==> src/rtl/mdu_ctrl.sv <==
// mdu_ctrl: multi-cycle MULT/MADD/MSUB/DIV sequencer for the EX stage.
// Latches operands, runs a multiply countdown or a restoring divide,
// performs the HI/LO accumulate step and stalls the pipe until done.
// Ports:
//   clk, rst          clock, synchronous active-high reset
//   start_i, op_i     request (held until consumed) and operation code
//   opdata1_i/2_i     rs/dividend, rt/divisor
//   hilo_i            forwarded {HI,LO}, sampled in the accumulate cycle
//   annul_i           flush, aborts any operation
//   result_o          {HI,LO}; divide gives {remainder, quotient}
//   ready_o, busy_o   result valid, sequencer not idle
//   stallreq_o        stall request to pipeline control
//   div_zero_o        last divide had a zero divisor
module mdu_ctrl #(
  parameter int MUL_LAT   = 2,
  parameter int DIV_STEPS = 32
) (
  input  logic        clk,
  input  logic        rst,
  input  logic        start_i,
  input  logic [2:0]  op_i,
  input  logic [31:0] opdata1_i,
  input  logic [31:0] opdata2_i,
  input  logic [63:0] hilo_i,
  input  logic        annul_i,
  output logic [63:0] result_o,
  output logic        ready_o,
  output logic        busy_o,
  output logic        stallreq_o,
  output logic        div_zero_o
);

  typedef enum logic [2:0] {
    S_IDLE,
    S_MUL,
    S_ACC,
    S_DIV,
    S_DONE
  } state_t;

  state_t      state_q, state_d;
  logic [5:0]  cnt_q, cnt_d;
  logic [2:0]  op_q, op_d;
  logic [31:0] a_q, a_d;
  logic [31:0] b_q, b_d;
  logic        sa_q, sa_d;
  logic        sb_q, sb_d;
  logic [63:0] prod_q, prod_d;
  logic [63:0] div_q, div_d;
  logic [63:0] res_q, res_d;
  logic        dz_q, dz_d;

  logic        sgn_in, is_div_in;
  logic        neg_a_in, neg_b_in;
  logic [31:0] a_abs, b_abs;
  logic        sgn_q, neg_q;
  logic [63:0] mul_raw, mul_res, acc_res;
  logic [64:0] div_sh;
  logic [32:0] trial;
  logic [63:0] div_nxt;
  logic [31:0] q_fin, r_fin;

  // Signed ops have an even opcode; DIV/DIVU are 6/7.
  assign sgn_in    = ~op_i[0];
  assign is_div_in = op_i[2] & op_i[1];
  assign neg_a_in  = sgn_in & opdata1_i[31];
  assign neg_b_in  = sgn_in & opdata2_i[31];
  assign a_abs     = neg_a_in ? (32'd0 - opdata1_i) : opdata1_i;
  assign b_abs     = neg_b_in ? (32'd0 - opdata2_i) : opdata2_i;

  assign sgn_q   = ~op_q[0];
  assign neg_q   = sgn_q & (sa_q ^ sb_q);
  assign mul_raw = {32'd0, a_q} * {32'd0, b_q};
  assign mul_res = neg_q ? (64'd0 - mul_raw) : mul_raw;
  assign acc_res = op_q[2] ? (hilo_i - prod_q) : (hilo_i + prod_q);

  // One restoring step: shift {rem,quo} left, try rem - divisor.
  // The partial remainder stays below the divisor, so 32 bits hold it.
  assign div_sh  = {div_q, 1'b0};
  assign trial   = div_sh[64:32] - {1'b0, b_q};
  assign div_nxt = trial[32] ? div_sh[63:0]
                             : {trial[31:0], div_sh[31:1], 1'b1};
  assign q_fin   = neg_q ? (32'd0 - div_nxt[31:0]) : div_nxt[31:0];
  assign r_fin   = (sgn_q & sa_q) ? (32'd0 - div_nxt[63:32])
                                  : div_nxt[63:32];

  always_comb begin
    state_d = state_q;
    cnt_d   = cnt_q;
    op_d    = op_q;
    a_d     = a_q;
    b_d     = b_q;
    sa_d    = sa_q;
    sb_d    = sb_q;
    prod_d  = prod_q;
    div_d   = div_q;
    res_d   = res_q;
    dz_d    = dz_q;
    if (annul_i) begin
      state_d = S_IDLE;
      cnt_d   = '0;
    end else begin
      case (state_q)
        S_IDLE: begin
          if (start_i) begin
            op_d = op_i;
            a_d  = a_abs;
            b_d  = b_abs;
            sa_d = neg_a_in;
            sb_d = neg_b_in;
            dz_d = 1'b0;
            if (!is_div_in) begin
              state_d = S_MUL;
              cnt_d   = 6'(MUL_LAT - 1);
            end else if (opdata2_i == 32'd0) begin
              state_d = S_DONE;
              cnt_d   = '0;
              res_d   = '0;
              dz_d    = 1'b1;
            end else begin
              state_d = S_DIV;
              cnt_d   = 6'(DIV_STEPS - 1);
              div_d   = {32'd0, a_abs};
            end
          end
        end
        S_MUL: begin
          cnt_d = cnt_q - 6'd1;
          if (cnt_q == 6'd0) begin
            cnt_d = '0;
            if (op_q[2:1] == 2'b00) begin
              res_d   = mul_res;
              state_d = S_DONE;
            end else begin
              prod_d  = mul_res;
              state_d = S_ACC;
            end
          end
        end
        S_ACC: begin
          res_d   = acc_res;
          state_d = S_DONE;
        end
        S_DIV: begin
          div_d = div_nxt;
          cnt_d = cnt_q - 6'd1;
          if (cnt_q == 6'd0) begin
            cnt_d   = '0;
            res_d   = {r_fin, q_fin};
            state_d = S_DONE;
          end
        end
        S_DONE: begin
          if (!start_i) state_d = S_IDLE;
        end
        default: state_d = S_IDLE;
      endcase
    end
  end

  always_ff @(posedge clk) begin
    if (rst) begin
      state_q <= S_IDLE;
      cnt_q   <= '0;
      op_q    <= '0;
      a_q     <= '0;
      b_q     <= '0;
      sa_q    <= 1'b0;
      sb_q    <= 1'b0;
      prod_q  <= '0;
      div_q   <= '0;
      res_q   <= '0;
      dz_q    <= 1'b0;
    end else begin
      state_q <= state_d;
      cnt_q   <= cnt_d;
      op_q    <= op_d;
      a_q     <= a_d;
      b_q     <= b_d;
      sa_q    <= sa_d;
      sb_q    <= sb_d;
      prod_q  <= prod_d;
      div_q   <= div_d;
      res_q   <= res_d;
      dz_q    <= dz_d;
    end
  end

  assign result_o   = res_q;
  assign ready_o    = (state_q == S_DONE);
  assign busy_o     = (state_q != S_IDLE);
  assign div_zero_o = dz_q;
  assign stallreq_o = start_i & ~ready_o & ~annul_i;

endmodule

==> config.mk <==
export PLATFORM = asap7
export DESIGN_NAME = mdu_ctrl
export DESIGN_NICKNAME = d
export VERILOG_FILES = /design/src/rtl/mdu_ctrl.sv
export SDC_FILE = /design/constraint.sdc
export NUM_CORES = 2
export LEC_CHECK = 0
export BUFFER_PORTS_ARGS = -buffer_cell BUFx4_ASAP7_75t_R
export CELL_PAD_IN_SITES_DETAIL_PLACEMENT = 1
export CELL_PAD_IN_SITES_GLOBAL_PLACEMENT = 2
export CORE_MARGIN = 3
export CORE_UTILIZATION = 41
export CORNER = WC
export DETAILED_ROUTE_END_ITERATION = 12
export GPL_TIMING_DRIVEN = 0
export PLACE_DENSITY = 0.9
export RECOVER_POWER = 25
export SYNTH_ARGS = -nofsm -noshare
export SYNTH_HDL_FRONTEND = slang
export SYNTH_SLANG_ARGS = --single-unit
==> constraint.sdc <==
# times in ps, capacitances in fF
create_clock -name clk -period 2720 [get_ports clk]
set_input_delay 136 -clock clk [delete_from_list [all_inputs] [get_ports clk]]
set_output_delay 136 -clock clk [all_outputs]
set_load 5 [all_outputs]
==> After elaboration in Yosys (flattened, before gate mapping) <==
Cells that the tools add are included.
{ "op_classes": {"add_sub_neg": 9, "n_mul": 1, "div_mod_pow": 0, "n_lt_le_gt_ge": 0, "eq_ne": 12, "n_shift": 0, "mux": 33, "bitwise": 13, "reduce_logical": 16} }
{ "op_table": {"columns": ["op", "n"], "rows": [
  ["64-bit 2-to-1 mux", 12],
  ["64-bit case mux with 4 select lines", 1],
  ["32-bit 2-to-1 mux", 4],
  ["64-bit case mux with 2 select lines", 1],
  ["1-bit by 32-bit subtractor with 32-bit output, first input constant", 4],
  ["64-bit adder", 1],
  ["32-bit by 32-bit multiplier with 64-bit output", 1],
  ["1-bit by 64-bit subtractor with 64-bit output, first input constant", 1],
  ["64-bit subtractor", 1],
  ["33-bit by 32-bit subtractor with 33-bit output", 1],
  ["32-bit zero test", 1],
  ["3-bit 2-to-1 mux", 7],
  ["2-bit inequality test, second input constant", 8],
  ["3-bit case mux with 5 select lines", 1],
  ["6-bit 2-to-1 mux", 2],
  ["6-bit case mux with 2 select lines", 1],
  ["5-bit 2-to-1 mux", 2],
  ["4-bit AND reduction", 2],
  ["8-bit AND reduction", 1],
  ["1-bit bitwise AND", 7],
  ["3-bit by 2-bit == test with 1-bit output, second input constant", 2],
  ["6-bit zero test", 1],
  ["6-bit by 1-bit subtractor with 6-bit output, second input constant", 1],
  ["1-bit NOT", 5],
  ["other kinds (13)", 16]
]} }
{ "word_totals": {"regBits": 271, "latchBits": 0, "mem_bits_rw": 0, "rom_bits": 0, "out_inout_bits": 68, "wordCells": 95, "memories": 0} }

==> Logic depth before layout (Yosys ltp) <==
{ "logic_depth": {"word_depth": 7, "ltp_mapped": 39, "depth_no_buf": 33} }

==> Worst setup path before layout <==
No wires, ideal clock.
{ "synth_path": {"path_type": "reg2reg", "startpoint": "register a_q[0]", "endpoint": "register res_q[63] (netlist: result_o[63])", "setup_time_ps": 8.5, "t_arrival_ps": 1999.9, "required_time_ps": 2711.5, "path_slack_ps": 711.6, "stages_incl_launch_ff": 35, "n_path_buf": 6, "period_less_slack_ps": 2008.4, "cell_sequence": "DFFHQNx1 -> BUFx2 -> BUFx2 -> BUFx2 -> BUFx2 -> NOR2x1 -> FAx1 -> OR2x2 -> BUFx2 -> FAx1 -> FAx1 -> OR3x1 -> INVx1 -> NOR2x1 -> AND2x2 -> FAx1 -> INVx1 -> FAx1 -> XNOR2x2 -> AO21x1 -> OR3x1 -> OR3x1 -> OA211x2 -> OR5x1 -> NOR2x1 -> AND4x1 -> AND4x2 -> AND3x1 -> AND5x2 -> AO31x2 -> OA211x2 -> XNOR2x2 -> AO222x2 -> OA211x2 -> BUFx2"} }
{ "synth_between": {"elab_chain_cells": 6} }
{ "synth_rtl": {"columns": ["element", "line", "source"], "rows": [
  ["from (decl)", "44", "logic [31:0] a_q, a_d;"],
  ["from (signal assigned)", "166", "a_q <= '0;"],
  ["from (signal assigned)", "178", "a_q <= a_d;"],
  ["32-bit by 32-bit multiplier with 64-bit output *", "73", "assign mul_raw = {32'd0, a_q} * {32'd0, b_q};"],
  ["1-bit by 64-bit subtractor with 64-bit output", "74", "assign mul_res = neg_q ? (64'd0 - mul_raw) : mul_raw;"],
  ["64-bit 2-to-1 mux *", "74", null],
  ["64-bit 2-to-1 mux *", "131", "if (op_q[2:1] == 2'b00) begin"],
  ["64-bit 2-to-1 mux *", "129", "if (cnt_q == 6'd0) begin"],
  ["64-bit case mux with 4 select lines *", "103", "case (state_q)"],
  ["to (signal assigned)", "184", "res_q <= res_d;"],
  ["to (decl)", "50", "logic [63:0] res_q, res_d;"]
]} }
Mark *: on every way between the ends. The rest lies on a longest branch, timed or not. The select of a mux whose other input is x is not followed.
A chain may end at the register's enable or synchronous reset.

==> Final worst setup path <==
{ "layout_path": {"startpoint": "register a_q[2]", "endpoint": "register res_q[63] (netlist: result_o[63])"} }
Same word-level chain as after synthesis.

==> results.yml <==
clock_tree:
  post_cts_resized: 0
  ctsHoldBuffers: 0
  cts_tree: "built"
  htreeDepth: 1
  insertion_delay_ps: 113
  clkSlewWorstSetupHoldPaths_ps: 23
  cts_root_buf: "BUFx16f"
  cts_setup_buffers: 0
  numCtsBuffers: 17
  cts.sinks: 271
  cts_buffer_depth: 3
drt:
  drcViolationCount: 0
  vias_per_cell: 7.84
  first_pass_iters: 5
  ant_nets: 0
  routed_wirelength_mm: 29.0
  initialDrtViolationCount: 1800
  vias: 70193
  wl_per_cell_um: 3.24
placement:
  port_buffers: 201
  place_congestion: 0.647
  hpwl_mm: 25.6
global_routing:
  grt_max_degree: 23
  grt_overflow: 0
  grt_pass1_wl_mm: 41.5
  grtUsageTotal: 0.123
  grt_pass1_vias: 65303
power:
  finalPower_w: 0.000872
  p_leak_nw: 12100
  ir_worst_vdd_uv: 623
  powerDensity_nw_per_um2: 938
timing:
  setup_viol: 0
  relSlewSlack: -0.0254
  tightest_slew_ps: 328
  hold_viol: 0
  fin_crit_ps: 2366
  min_period_over_period: 0.870
  finalSetupTns_ps: 0
  slew_violations: 5
  rsz0062_at_grt: "no"
  max_freq_mhz: 423
  clock_skew_ps: 12.9
yosys:
  yosysWarningCount: 1
  seq_area_frac_synth: 0.0890
  syn_area_um2: 888
  ys_ff_latch: 271
  synthDistinctLibCells: 44
  synth.net_count: 9315
  syn_area_per_cell_um2: 0.107
  synthCells: 8295
setup_path:
  cpMostUsedCell: "INVx1"
  worstPathMaxFanout: 10
  slowest_stage: "FAx1"
  arrival_ps: 2469
  crit_path_max_incr_delay_ps: 180
  cp-start-kind: "flop"
  cp-end-kind: "flop"
  crit_type: "flop to flop"
  worstPathRequired_ps: 2823
floorplan:
  io_pins: 203
  fp.dieH_um: 52.5
  start_util: 0.414
  num_rows: 171
  core_um2: 2150
  die_width_um: 52.5
  dieArea_um2: 2760
flow_run:
  drv_cap: 0
outcome:
  status: "finished, violations left"
  violations: "slew limit"
cells_and_area:
  fillers: 14762
  area_growth_pct: 4.70
  nets: 9535
  antenna_cells: 0
  drive_gt1_frac: 0.320
worst_hold_path:
  hp-class: "input pin to flop"
stage by stage:
stage | setup WS (ps) | util | instances | instance area (um^2) | hold slack (ps)
2_1_floorplan | 712 | - | 8295 | 888 | 74.5
3_3_place_gp | 421 | 0.429 | 8924 | 921 | 90.6
3_5_place_dp | 407 | 0.429 | 8924 | 921 | 90.2
4_1_cts | 396 | 0.433 | 8953 | 930 | 63.1
5_1_grt | 300 | 0.433 | 8953 | 930 | 73.7
6_report | 354 | 0.433 | 8953 | 930 | 76.6
logic make-up (layout without fill, tap and decap cells):
group / count (synthesis) / after routing / synth area share
simple gates: 2597 / 2597 / 0.263
buf+inv: 2545 / 2775 / 0.146
compound gates: 1178 / 1178 / 0.155
fa+ha+maj: 1028 / 1028 / 0.225
xor+xnor: 676 / 676 / 0.122
flops: 271 / 271 / 0.0890
worst max-delay path, delay by kind of cell, from the launching register on:
family / cells / cell delay [ps]
buf+inv: 14 / 690
fa+ha+maj: 7 / 662
compound gates: 7 / 391
simple gates: 8 / 350
xor+xnor: 2 / 151
flops: 1 / 88
Yosys cell counts, drive strengths merged:
| cell | number | area [um^2] |
|---|---|---|
| NAND3 | 23 | 3.69 |
| OA221 | 1 | 0.233 |
| AO211 | 14 | 3.27 |
| AOI211 | 54 | 9.45 |
| OAI22 | 14 | 2.04 |
| OR3 | 198 | 17.3 |
| OAI21 | 70 | 8.16 |
| XOR2 | 267 | 42.9 |
| AND2 | 307 | 26.9 |
| AO221 | 47 | 6.85 |
| AND3 | 190 | 16.6 |
| AO222 | 13 | 2.27 |
| AND5 | 31 | 4.14 |
| AO32 | 17 | 1.98 |
| OA22 | 6 | 0.875 |
| XNOR2 | 409 | 65.7 |
| NAND2 | 300 | 26.2 |
| AO22 | 10 | 1.31 |
| AO31 | 15 | 3.50 |
| AND4 | 87 | 8.91 |
| MAJ | 143 | 18.8 |
| AOI22 | 11 | 1.60 |
| OR4 | 54 | 5.51 |
| NOR3 | 16 | 2.57 |
| DFFHQN | 271 | 79.0 |
| AO21 | 318 | 27.8 |
| FA | 885 | 181 |
| OR5 | 14 | 1.63 |
| OR2 | 204 | 17.8 |
| OA211 | 271 | 31.6 |
| AOI21 | 77 | 8.98 |
| OA31 | 11 | 2.41 |
| BUF | 619 | 45.4 |
| INV | 1926 | 84.2 |
| AOI221 | 8 | 1.63 |
| OA222 | 14 | 2.45 |
| OA21 | 207 | 21.1 |
| NOR2 | 1173 | 103 |
sequential cells by signal (all words and copies together) (netlist names):
signal,cells
state_q,3
sb_q,1
sa_q,1
result_o,64
div_q,64
cnt_q,6
a_q,32
b_q,32
prod_q,64
op_q,3
div_zero_o,1
path summary, 6_finish.rpt:
check | startpoint | to | slack [ps] | cells past startpoint
worst min register to register | result_o[56] | result_o[56] | 96 | 1
worst max-delay path | a_q[2] | result_o[63] | 354 | 38
worst min-delay path | annul_i | cnt_q[5] | 77 | 3
worst max register to register | a_q[2] | result_o[63] | 354 | 38
placed cells by master (no fill, tap or decap), drive strengths merged, types with 8 or more instances in the layout:
| master | n |
|---|---|
| AOI21 | 77 |
| NOR2 | 1173 |
| FA | 885 |
| AO211 | 14 |
| OA31 | 11 |
| NAND3 | 23 |
| OR2 | 204 |
| OA21 | 207 |
| OA222 | 14 |
| AND3 | 190 |
| MAJ | 143 |
| OAI22 | 14 |
| OR5 | 14 |
| INV | 1930 |
| AO21 | 318 |
| AND2 | 307 |
| AO221 | 47 |
| AOI221 | 8 |
| AND5 | 31 |
| BUF | 844 |
| XOR2 | 267 |
| OAI21 | 70 |
| OR3 | 198 |
| DFFHQN | 271 |
| AO32 | 17 |
| OA211 | 271 |
| AO22 | 10 |
| XNOR2 | 409 |
| AOI211 | 54 |
| AND4 | 87 |
| AOI22 | 11 |
| NOR3 | 16 |
| AO222 | 13 |
| AO31 | 15 |
| NAND2 | 300 |
| OR4 | 54 |
power breakdown:
group / internal (W) / switching [W] / total, W / leakage (nW)
Combinational: 0.000292 / 0.000372 / 0.000675 / 11200
Sequential: 0.000102 / 0.00000499 / 0.000108 / 704
Clock: 0.0000527 / 0.0000364 / 0.0000893 / 187
Total: 0.000447 / 0.000414 / 0.000872 / 12100
metal layers:
| layer | vias up | part of all wire | wire (um) | track usage |
|---|---|---|---|---|
| M4 | 401 | 0.11 | 3230 | 0.0276 |
| M2 | 41454 | 0.34 | 9980 | 0.271 |
| M5 | 10 | 0.033 | 971 | 0.0252 |
| M1 | 23817 | - | - | - |
| M7 | - | 0.000069 | 2 | 0 |
| M6 | 2 | 0.00090 | 26 | 0.000727 |
| M3 | 4509 | 0.51 | 14800 | 0.266 |
area by class of cell:
class	instances	area, um^2	area share
tap	428	12.5	0.0134
clock buffer	24	8.08	0.00869
sequential	271	79.0	0.0850
clock inverter	5	0.714	0.000768
timing repair buffer	201	20.5	0.0221
buffer	619	45.4	0.0489
inverter	1926	84.2	0.0906
multi-input combinational	5479	679	0.731
No activity file was read; power rests on OpenSTA's default activity.
